`config.mk`:
```
export PLATFORM = ihp-sg13g2
export DESIGN_NAME = bcd_decoder
export DESIGN_NICKNAME = d
export VERILOG_FILES = /design/src/rtl/bcd_decoder.sv
export SDC_FILE = /design/constraint.sdc
export NUM_CORES = 1
export LEC_CHECK = 0
export BUFFER_PORTS_ARGS = -buffer_cell sg13g2_buf_4
export CAP_MARGIN = 15
export CORE_MARGIN = 35
export CORE_UTILIZATION = 50
export DETAILED_ROUTE_END_ITERATION = 8
export GPL_TIMING_DRIVEN = 0
export HOLD_SLACK_MARGIN = 0.15
export PLACE_DENSITY = 0.68
export SYNTH_ARGS = -nofsm -noshare
export SYNTH_HDL_FRONTEND = slang
export SYNTH_SLANG_ARGS = --single-unit
export TNS_END_PERCENT = 10
```
`constraint.sdc`:
```
create_clock -name clk -period 4.06 [get_ports clk]
set_input_delay 0.203 -clock clk [delete_from_list [all_inputs] [get_ports clk]]
set_output_delay 0.203 -clock clk [all_outputs]
set_load 0.1 [all_outputs]
```
`src/rtl/bcd_decoder.sv`:
```
// bcd_decoder: converts a signed BCD value (sign digit plus NUM_DIGITS magnitude
// digits) into a sign-magnitude binary word. This is the inverse of bcd_encoder.
// The conversion is a digit-serial multiply-accumulate: one digit per clock,
// starting with the most significant digit. Both sides use valid/ready handshakes.
//
// Ports:
//   clk        system clock, rising edge
//   rst        asynchronous active-high reset
//   in_valid   bcd_in holds a value to convert
//   in_ready   block can accept a new value (high only while idle)
//   bcd_in     digit NUM_DIGITS = sign digit, lower digits = magnitude, MSD first
//   out_valid  bin_out / out_err hold a result
//   out_ready  consumer accepts the result
//   bin_out    bit MAG_W = sign, [MAG_W-1:0] = magnitude
//   out_err    result invalid (bad digit, bad sign or overflow); bin_out is 0
module bcd_decoder #(
    parameter int unsigned NUM_DIGITS = 3,
    parameter int unsigned MAG_W      = 8,
    parameter logic [3:0]  SIGN_NEG   = 4'hA
) (
    input  logic                      clk,
    input  logic                      rst,
    input  logic                      in_valid,
    output logic                      in_ready,
    input  logic [NUM_DIGITS:0][3:0]  bcd_in,
    output logic                      out_valid,
    input  logic                      out_ready,
    output logic [MAG_W:0]            bin_out,
    output logic                      out_err
);

    // Wide enough for any valid NUM_DIGITS-digit decimal value.
    localparam int unsigned ACC_W = $clog2(10 ** NUM_DIGITS);
    localparam int unsigned IDX_W = $clog2(NUM_DIGITS + 1);

    localparam logic [IDX_W-1:0] IDX_LAST = IDX_W'(NUM_DIGITS - 1);
    localparam logic [ACC_W-1:0] MAG_MAX  = ACC_W'((1 << MAG_W) - 1);

    typedef enum logic [1:0] {
        StIdle,
        StConv,
        StDone
    } state_t;

    state_t                     state_q;
    logic [NUM_DIGITS:0][3:0]   bcd_q;
    logic [ACC_W-1:0]           acc_q;
    logic [IDX_W-1:0]           idx_q;
    logic                       in_ready_q;
    logic                       out_valid_q;
    logic [MAG_W:0]             bin_out_q;
    logic                       out_err_q;

    logic [3:0]                 cur_digit;
    logic [3:0]                 sign_digit;
    logic [ACC_W-1:0]           acc_next;
    logic                       digit_bad;
    logic                       sign_bad;
    logic                       overflow;
    logic                       result_err;
    logic                       result_neg;

    always_comb begin
        cur_digit  = bcd_q[idx_q];
        sign_digit = bcd_q[NUM_DIGITS];
        // acc * 10 as a shift-add
        acc_next   = (acc_q << 3) + (acc_q << 1) + ACC_W'(cur_digit);

        digit_bad = 1'b0;
        for (int unsigned i = 0; i < NUM_DIGITS; i++) begin
            if (bcd_q[i] > 4'd9) begin
                digit_bad = 1'b1;
            end
        end

        sign_bad   = !((sign_digit == 4'h0) || (sign_digit == 4'hF) ||
                       (sign_digit == SIGN_NEG));
        overflow   = acc_next > MAG_MAX;
        result_err = digit_bad || sign_bad || overflow;
        // Negative zero normalises to positive zero.
        result_neg = (sign_digit == SIGN_NEG) && (acc_next != '0);
    end

    always_ff @(posedge clk or posedge rst) begin
        if (rst) begin
            state_q     <= StIdle;
            bcd_q       <= '0;
            acc_q       <= '0;
            idx_q       <= '0;
            in_ready_q  <= 1'b1;
            out_valid_q <= 1'b0;
            bin_out_q   <= '0;
            out_err_q   <= 1'b0;
        end else begin
            unique case (state_q)
                StIdle: begin
                    if (in_valid) begin
                        bcd_q      <= bcd_in;
                        acc_q      <= '0;
                        idx_q      <= IDX_LAST;
                        in_ready_q <= 1'b0;
                        state_q    <= StConv;
                    end
                end
                StConv: begin
                    acc_q <= acc_next;
                    if (idx_q == '0) begin
                        out_valid_q <= 1'b1;
                        out_err_q   <= result_err;
                        bin_out_q   <= result_err ? '0 :
                                       {result_neg, acc_next[MAG_W-1:0]};
                        state_q     <= StDone;
                    end else begin
                        idx_q <= idx_q - IDX_W'(1);
                    end
                end
                StDone: begin
                    // in_ready returns next cycle, so no accept on the consume edge.
                    if (out_ready) begin
                        out_valid_q <= 1'b0;
                        in_ready_q  <= 1'b1;
                        state_q     <= StIdle;
                    end
                end
                default: begin
                    state_q <= StIdle;
                end
            endcase
        end
    end

    assign in_ready  = in_ready_q;
    assign out_valid = out_valid_q;
    assign bin_out   = bin_out_q;
    assign out_err   = out_err_q;

endmodule
```
==> After elaboration in Yosys (flattened, before gate mapping) <==
Index checks and enable logic that the tools add are counted.
{ "op_classes": {"n_addsub": 3, "magnitude_cmp": 5, "eq_ne": 8, "mux": 21, "n_reduce_logical": 20} }
{ "ops": {"columns": ["cell", "count"], "rows": [
  ["$mux W9", 2],
  ["$pmux W9 S2", 1],
  ["$gt A4 B4 Y1 const B", 3],
  ["$reduce_and A3 Y1", 4],
  ["$add A10 B10 Y10", 1],
  ["$add A10 B4 Y10", 1],
  ["$gt A10 B8 Y1 const B", 1],
  ["$mux W2", 5],
  ["$reduce_bool A10 Y1", 1],
  ["$bmux W4 S2", 1],
  ["$eq A4 B4 Y1 const B", 2],
  ["$ne A2 B2 Y1 const B", 4],
  ["$mux W1", 7],
  ["$pmux W2 S3", 1],
  ["$reduce_and A2 Y1", 3],
  ["$reduce_bool A2 Y1", 3],
  ["$logic_not A2 Y1", 2],
  ["$logic_not A4 Y1", 1],
  ["$logic_or A1 B1 Y1", 4],
  ["$mux W4", 1],
  ["$pmux W1 S2", 2],
  ["$pmux W2 S2", 1],
  ["$lt A2 B3 Y1 const B", 1],
  ["$eq A2 B1 Y1 const B", 1],
  ["4 further kinds", 4]
]} }
{ "word_totals": {"reg_bits": 41, "inputBits": 20, "out_inout_bits": 12, "word_cells": 68} }

==> Longest topological paths before layout <==
Gate-level depths: netlist of the first run.
{ "depth": {"depth_word": 7, "mapped_depth": 12, "ltp_nobuf": 9} }

==> Worst setup path before layout of the first run <==
No wires, ideal clock.
{ "synth_path": {"path_kind": "register to register", "startpoint": "reg idx_q[0]", "endpoint": "reg bin_out_q[7] (netlist: bin_out[7])", "t_arrival_ns": 1.626, "t_required_ns": 3.931, "path_slack_ns": 2.305, "stages_incl_launch_ff": 13, "synth_period_minus_slack_ns": 1.755, "path_cell_list": "dfrbpq_1 buf_16 mux4_1 o21ai_1 buf_4 xnor2_1 a221oi_1 nand3b_1 a221oi_1 xnor2_1 nand3_1 buf_4 o21ai_1"} }
{ "synth_via": {"elab_chain_len": 6} }
{ "synth_rtl": {"columns": ["item", "line", "rtl"], "rows": [
  ["start, declared", "48", "logic [IDX_W-1:0] idx_q;"],
  ["start signal, assigned", "114", "idx_q <= idx_q - IDX_W'(1);"],
  ["$bmux W4 S2", "64", "cur_digit = bcd_q[idx_q];"],
  ["$mux W4 (not written as such)", "64", null],
  ["$add A10 B4 Y10", "67", "acc_next = (acc_q << 3) + (acc_q << 1) + ACC_W'(cur_digit);"],
  ["$gt A10 B8 Y1", "78", "overflow = acc_next > MAG_MAX;"],
  ["$logic_or A1 B1 Y1", "79", "result_err = digit_bad || sign_bad || overflow;"],
  ["$mux W9", "110", "bin_out_q <= result_err ? '0 :"],
  ["end signal, assigned", "110", null],
  ["end, declared", "51", "logic [MAG_W:0] bin_out_q;"]
]} }
Parallel ways exist; a longest one is shown, timed or not. The select of a mux whose other input is x is not followed.
A chain may end at the register's enable or synchronous reset.

==> Worst setup path in the final report of the first run <==
{ "layout_path": {"startpoint": "reg idx_q[0]", "endpoint": "reg bin_out_q[6] (netlist: bin_out[6])"} }
Same word-level chain as after synthesis.

==> impl_metrics.csv, run 1 <==
group,metric,value,unit
run_status,status,"complete, no violations",
timing,setup_viol,0,
min_path,hp-start,"bcd_in[7]",
global_routing,grt_max_degree,9,
timing,fin_crit_sh,54.6,%
global_routing,first_global_vias,2198,
min_path,hold_end,"bcd_q[7]",
die,rows,24,
route,viasPerCell,6.13,
route,drtIter0Drc,104,
route,drtAntennaViolNets,0,
cells_and_area,drive_gt1_share,14.8,%
timing,grt_setup_unrepaired,"false",
die,die_x,165,um
route,dr.pass1.iters,4,
worst_setup_path,start_kind,"flop",
timing,finalCriticalPeriod,2220,ps
cells_and_area,final_area,5550,um^2
timing,fin_skew,3.96,ps
global_routing,antenna_found_initial,0,
global_routing,grt_pass1_wl,13800,um
timing,hold_violations,0,
worst_setup_path,cp.arrival,2310,ps
timing,maxSlewHeadroom,84.9,%
clocking,cts_tree,"built",
route,wirelength,9080,um
die,ios,32,
timing,tightest_slew,378,ps
place,gp_congestion,0.503,
power,ir_worst_vdd,0.00347,V
cells_and_area,nNetsFinal,367,
route,vias,2157,
cells_and_area,antenna-diode-count,0,
min_path,hold_path_depth,2,
place,io_buffers,31,
power,power_density,374,nW/um^2
worst_setup_path,rrSetupSlack,1840,ps
clocking,cts_root_buf,"buf_4",
global_routing,grt.total_usage,4.52,%
synthesis,synthDistinctLibCells,30,
worst_setup_path,crit_required,4160,ps
clocking,cts.clk_slew.worst_paths,40,ps
worst_setup_path,reg2reg_depth,13,
worst_setup_path,worstSetupPathType,"flop to flop",
synthesis,avgSynthCellArea,16.9,um^2
synthesis,yosysWarningCount,1,
global_routing,grt_remaining_overflow,0,
timing,max_freq,451,MHz
clocking,h-tree-depth,3,
clocking,post-cts-setup-buffers,0,
timing,drv_slew,0,
place,placed_cell_area,5170,um^2
run,drv_cap,0,
synthesis,yosysSeqAreaShare,44.1,%
synthesis,synth_seq_cells,41,
die,taps,0,
die,dieArea,27400,um^2
clocking,clockBufferDepth,2,
route,routedWlPerCell,25.8,um
cells_and_area,final_cells,352,
clocking,postCtsHoldBufs,1,
place,hpwlAfterDp,7080,um
cells_and_area,area_growth,21.7,%
worst_setup_path,r2r_end,"bin_out[6]",
die,coreArea,8620,um^2
cells_and_area,final_common_cell,"buf_4",
place,dp.cells,323,
clocking,clock_latency,230,ps
synthesis,syn_nets,290,
worst_setup_path,path_max_fanout,8,
die,initial_utilization,52.9,%
synthesis,synth_cells,270,
clocking,cts_buffers,9,
clocking,cts_resized,0,
cells_and_area,final_core_util,64.4,%
clocking,clock-sinks,41,
worst_setup_path,cp-end-kind,"flop",
worst_setup_path,regToRegStartpoint,"idx_q[0]",
min_path,holdCritPathClass,"input pin to flop",
die,fp.dieH,165,um
synthesis,synth_flop_cell,"dfrbpq_1",
power,p_leak,231,nW
route,drc,0,
cells_and_area,layout_common_cells,"buf_4, dfrbpq_1, o21ai_1",
timing,drv_fanout,0,
timing,finalSetupTns,0,ps
synthesis,syn_area,4560,um^2
## cell usage after synthesis, types with 2 or more instances
master,n,area [um^2]
a21oi_1,11,99.8
buf_8,3,70.8
nor2_1,6,43.5
and2_1,6,54.4
inv_1,15,81.6
mux4_1,4,152
buf_4,6,87.1
nand2_1,33,240
nor2b_1,6,54.4
a221oi_1,3,43.5
a21o_1,3,38.1
nand4_1,5,54.4
nor3_1,5,45.4
nand3_1,9,81.6
mux2_1,18,327
buf_1,7,50.8
a22oi_1,5,54.2
nand2b_1,8,72.6
nor4_1,4,43.5
xnor2_1,17,247
or3_1,2,25.4
or2_1,3,27.2
o21ai_1,34,308
xor2_1,5,72.6
nand3b_1,7,88.9
dfrbpq_1,41,2010
## cell families after synthesis
group	Yosys count	synth area share (%)
buf+inv	32	7.36
flops	41	44.1
xor+xnor	22	7.01
mux	22	10.5
compound gates	57	12.3
simple gates	96	18.8
## power by group
| group | switching [mW] | internal [mW] |
|---|---|---|
| Sequential | 0.0731 | 0.770 |
| Combinational | 0.584 | 0.468 |
| Clock | 0.0953 | 0.0866 |
## sequential cells by signal (all words and copies together) (netlist names)
register	flops
out_valid	1
acc_q	9
in_ready	1
sign_digit	4
bin_out	9
idx_q	2
out_err	1
state_q	2
bcd_q	12
## through the flow
| step | power, mW | hold WS, ps | worst slack [ps] |
|---|---|---|---|
| floorplan | 1.64 | 272 | 2310 |
| global placement | 1.85 | 275 | 2080 |
| detailed placement | 1.89 | 283 | 1850 |
| CTS | 2.08 | 152 | 1830 |
| global route | 2.21 | 150 | 1620 |
| finish | 2.08 | 165 | 1840 |
## area by class of cell
type / instances / area [um^2]
Buffer: 17 / 254
Multi-Input combinational cell: 197 / 2210
Sequential cell: 41 / 2010
Clock buffer: 9 / 131
Inverter: 15 / 81.6
Clock inverter: 7 / 38.1
Timing Repair Buffer: 66 / 822
Fill cell: 432 / 3070
## layer usage
| layer | GRT usage [%] | share of wire, % | up-vias | wire length [um] |
|---|---|---|---|---|
| Metal1 | - | - | 1132 | - |
| Metal2 | 10.9 | 53 | 992 | 4830 |
| Metal3 | 7.52 | 45 | 33 | 4070 |
| Metal4 | 0 | 1.9 | 0 | 171 |
| Metal5 | 0 | 0 | - | 0 |
## worst max-delay path by stage
stage,from,to,slack [ps],depth (start not counted)
floorplan,idx_q[0],bin_out[7],2310,12
global placement,idx_q[0],bin_out[7],2080,12
detailed placement,idx_q[0],bin_out[0],1850,13
CTS,idx_q[0],bin_out[0],1830,13
global route,idx_q[0],bin_out[0],1620,13
finish,idx_q[0],bin_out[6],1840,13
## critical path: stages (launching register included)
cell and delay (ps):
dfrbpq_1 220, buf_16 100, mux4_1 240, o21ai_1 120
buf_4 140, xnor2_1 140, a221oi_1 70, nand3b_1 190
a221oi_1 220, xnor2_1 150, nand3_1 120, buf_4 110
buf_1 150, o21ai_1 120
(Power assumes the default switching activity.)
==> run 2: changes to the inputs <==
==> constraint.sdc (replaced) <==
create_clock -name clk -period 2.1 [get_ports clk]
set_input_delay 0.105 -clock clk [delete_from_list [all_inputs] [get_ports clk]]
set_output_delay 0.105 -clock clk [all_outputs]
set_load 0.1 [all_outputs]
==> impl_metrics.csv, run 2 (same netlist as run 1, synthesis figures left out) <==
group,metric,value,unit
cells_and_area,final_common_cell,"buf_4",
clocking,clockBufferDepth,2,
run,drv_cap,0,
die,taps,0,
power,ir_worst_vdd,0.00578,V
timing,grt_setup_unrepaired,"true",
global_routing,grt_pass1_wl,14600,um
clocking,cts.clk_slew.worst_paths,50,ps
clocking,h-tree-depth,3,
worst_setup_path,slowest_stage,"mux4_1",
route,routedWlPerCell,25.4,um
timing,tightest_slew,372,ps
worst_setup_path,path_max_fanout,8,
place,io_buffers,31,
global_routing,grt_remaining_overflow,0,
global_routing,grt.total_usage,4.75,%
global_routing,first_global_vias,2302,
clocking,clock_latency,220,ps
global_routing,grt_max_degree,9,
power,p_total,4.18,mW
clocking,cts_root_buf,"buf_4",
route,dr.pass1.iters,4,
route,drtIter0Drc,150,
cells_and_area,antenna-diode-count,0,
worst_setup_path,rrSetupSlack,80,ps
die,fp.dieH,165,um
global_routing,antenna_found_initial,0,
timing,finalSetupTns,0,ps
timing,drv_fanout,0,
timing,fin_skew,4.88,ps
cells_and_area,drive_gt1_share,14.4,%
timing,finalCriticalPeriod,2020,ps
worst_setup_path,crit_buf_inv,5,
die,dieArea,27400,um^2
clocking,cts_tree,"built",
cells_and_area,fill_cells,415,
cells_and_area,layout_common_cells,"buf_4, buf_1, dfrbpq_1",
die,die_x,165,um
worst_setup_path,crit_required,2200,ps
run_status,status,"complete, no violations",
timing,maxSlewHeadroom,85.2,%
clocking,cts_buffers,9,
power,p_leak,220,nW
route,vias,2289,
die,ios,32,
power,power_density,724,nW/um^2
timing,hold_slack,289,ps
timing,setup_viol,0,
clocking,clock-sinks,41,
die,coreArea,8620,um^2
cells_and_area,area_growth,26.8,%
timing,fin_crit_sh,96.0,%
route,drtAntennaViolNets,0,
route,wirelength,9480,um
worst_setup_path,cp.arrival,2110,ps
worst_setup_path,cp-end-kind,"flop",
cells_and_area,largest_register,"bcd_q",
timing,drv_slew,0,
die,initial_utilization,52.9,%
cells_and_area,largest_register_ffs,12,
timing,hold_violations,0,
route,viasPerCell,6.12,
min_path,holdCritPathClass,"flop to flop",
worst_setup_path,cp_top_family,"buffers and inverters",
place,hpwlAfterDp,7080,um
cells_and_area,nNetsFinal,389,
die,rows,24,
worst_setup_path,cp_slowest_stage_delay,240,ps
worst_setup_path,start_kind,"flop",
place,gp_congestion,0.503,
worst_setup_path,path_cells,"buf_16, mux4_1, o21ai_1, buf_4, xnor2_1, buf_1, a21oi_1, or2_1, a21oi_1, xnor2_1, nand3_1, buf_4, buf_8, o21ai_1",
worst_setup_path,worstSetupPathType,"flop to flop",
cells_and_area,final_core_util,67.0,%
route,drc,0,
timing,max_freq,496,MHz
run 2: cell type report:
type                            count  area, um^2  share of cell area [%]
Clock buffer                        9         131                    2.26
Timing Repair Buffer               88        1050                    18.2
Inverter                           15        81.6                    1.41
Buffer                             17         254                    4.39
Multi-Input combinational cell    197        2210                    38.3
Sequential cell                    41        2010                    34.8
Clock inverter                      7        38.1                   0.659
run 2: worst paths after layout:
kind / startpoint / endpoint / cells after the start
worst max-delay path: idx_q[0] / bin_out[0] / 14
worst min-delay path: bin_out[3] / bin_out[3] / 2
worst max register to register: idx_q[0] / bin_out[0] / 14
worst min register to register: bin_out[3] / bin_out[3] / 2
max in group asynchronous: rst / bcd_q[1] / 5
min in group asynchronous: rst / acc_q[5] / 4
run 2: routing by layer:
layer / vias up / routed length (um) / global-route usage (%)
Metal1: 1176 / - / -
Metal2: 1050 / 5040 / 12.0
Metal3: 61 / 4150 / 7.49
Metal4: 2 / 295 / 0
Metal5: - / 4 / 0
run 2: through the flow:
step                cells  cell area, um^2  worst slack, ps
global placement      301             5010              124
finish                374             5780             83.8
CTS                   366             5710             5.73
floorplan             270             4560              345
global route          374             5780            -82.0
detailed placement    323             5170             -111
run 2: what timing repair did:
item                                    4_1_cts  5_1_grt
setup buffers                                 8        8
endpoints found under the setup margin        8        9
hold endpoints to repair                     20        0
pin swaps                                     5        8
hold buffers                                 19        0
gates resized for setup                       1        3
run 2: power breakdown:
part | total [mW] | internal [mW] | switching [mW]
logic | 2.20 | 1.01 | 1.19
clock network | 0.354 | 0.168 | 0.186
registers | 1.63 | 1.49 | 0.145
total | 4.18 | 2.66 | 1.52
run 2: worst min-delay path, cell delays in order, from the launching register on:
cell	delay, ps
dfrbpq_1	190
nand2_1	40
o21ai_1	40
==> run 3: changes to the inputs <==
--- a/config.mk
+++ b/config.mk
@@ -8,11 +8,11 @@
 export BUFFER_PORTS_ARGS = -buffer_cell sg13g2_buf_4
 export CAP_MARGIN = 15
 export CORE_MARGIN = 35
-export CORE_UTILIZATION = 50
+export CORE_UTILIZATION = 59
 export DETAILED_ROUTE_END_ITERATION = 8
 export GPL_TIMING_DRIVEN = 0
 export HOLD_SLACK_MARGIN = 0.15
-export PLACE_DENSITY = 0.68
+export PLACE_DENSITY = 0.79
 export SYNTH_ARGS = -nofsm -noshare
 export SYNTH_HDL_FRONTEND = slang
 export SYNTH_SLANG_ARGS = --single-unit
==> impl_metrics.csv, run 3 (same netlist as run 1, synthesis figures left out) <==
group,metric,value,unit
place,io_buffers,31,
cells_and_area,final_cells,384,
die,initial_utilization,62.4,%
cells_and_area,nNetsFinal,399,
timing,fin_crit_sh,101,%
global_routing,grt_pass1_wl,15500,um
run_status,violations,"negative setup slack",
route,viasPerCell,6.33,
clocking,cts_buffers,9,
cells_and_area,antenna-diode-count,0,
place,dp_slack,-122,ps
global_routing,grt_max_degree,9,
timing,setup_ws,-11.4,ps
clocking,cts_tree,"built",
power,power_density,745,nW/um^2
worst_setup_path,start_kind,"flop",
global_routing,antenna_found_initial,0,
power,p_leak,139,nW
die,die_x,158,um
worst_setup_path,cp-end-kind,"flop",
global_routing,first_global_vias,2315,
die,dieArea,24900,um^2
timing,hold_violations,0,
place,dp.cells,322,
place,gp_congestion,0.504,
timing,setup_viol,1,
route,wirelength,10600,um
cells_and_area,largest_register,"bcd_q",
die,rows,22,
timing,max_freq,474,MHz
worst_setup_path,cp.arrival,2200,ps
timing,tightest_slew,454,ps
cells_and_area,layout_common_cells,"buf_1, buf_4, dfrbpq_1",
global_routing,grt_remaining_overflow,0,
cells_and_area,final_common_cell,"buf_1",
run,drv_cap,0,
global_routing,grt.total_usage,5.54,%
clocking,cts_root_buf,"buf_4",
timing,grt_setup_unrepaired,"true",
clocking,cts.clk_slew.worst_paths,40,ps
place,hpwlAfterDp,7120,um
route,drc,0,
timing,maxSlewHeadroom,81.9,%
clocking,h-tree-depth,3,
die,fp.dieH,158,um
power,ir_worst_vdd,0.00608,V
worst_setup_path,reg2reg_depth,13,
timing,finalSetupTns,-11.4,ps
worst_setup_path,worstSetupPathType,"flop to flop",
cells_and_area,area_growth,29.0,%
worst_setup_path,path_max_fanout,8,
die,taps,0,
timing,finalCriticalPeriod,2110,ps
route,routedWlPerCell,27.6,um
die,ios,32,
route,dr.pass1.iters,4,
worst_setup_path,crit_required,2190,ps
timing,drv_fanout,0,
cells_and_area,final_core_util,80.5,%
die,coreArea,7300,um^2
power,p_total,4.38,mW
route,vias,2432,
timing,drv_slew,0,
route,drtIter0Drc,192,
clocking,clock-sinks,41,
cells_and_area,drive_gt1_share,15.9,%
cells_and_area,largest_register_ffs,12,
place,placed_cell_area,5160,um^2
timing,fin_skew,7.98,ps
clocking,clock_latency,230,ps
clocking,clockBufferDepth,2,
run_status,status,"complete, but fails checks",
min_path,hold_path_depth,2,
min_path,holdCritPathClass,"flop to flop",
route,drtAntennaViolNets,0,
cells_and_area,fill_cells,280,
timing,hold_slack,287,ps
cells_and_area,final_area,5880,um^2
[run 3: worst paths after layout]
kind | from | to | slack (ps)
setup / recovery | idx_q[1] | bin_out[0] | -10
hold / removal | bin_out[7] | bin_out[7] | 290
setup reg to reg | idx_q[1] | bin_out[0] | -10
hold reg to reg | bin_out[7] | bin_out[7] | 290
max in group asynchronous | rst | bcd_q[9] | 1420
min in group asynchronous | rst | out_err | 390
[run 3: final cells by class]
type	instances	area [um^2]	share of cell area [%]
timing repair buffer	98	1130	19.2
clock inverter	7	38.1	0.648
clock buffer	9	131	2.22
sequential	41	2010	34.2
inverter	15	81.6	1.39
multi-input combinational	197	2230	38.0
buffer	17	254	4.32
[run 3: where the power goes]
group          total, mW  internal (mW)  switching [mW]
registers           1.65           1.49           0.160
clock network      0.356          0.167           0.188
logic               2.37           1.06            1.31
total               4.38           2.72            1.66
[run 3: timing repair]
action | CTS | global route
setup endpoints to repair | 8 | 10
setup buffers | 11 | 17
resized for setup | 1 | 8
pin swaps | 4 | 18
hold buffers | 19 | 0
endpoints found under the hold margin | 20 | 0
[run 3: layer usage]
metal   vias up  wire length, um  track usage [%]
Metal1     1196                -                -
Metal2     1148             5590             14.1
Metal3       88             4410             8.68
Metal4        0              606                0
Metal5        -                0                0
[run 3: worst max-delay path, stage by stage (launching register included)]
cell and delay, ps:
dfrbpq_2 190, buf_8 80, mux4_1 290, or2_2 180, nand4_1 70, buf_2 110
a221oi_1 80, nand3b_1 170, a221oi_1 210, xnor2_1 190, nand3_1 120, buf_4 100
buf_8 80, o21ai_1 100
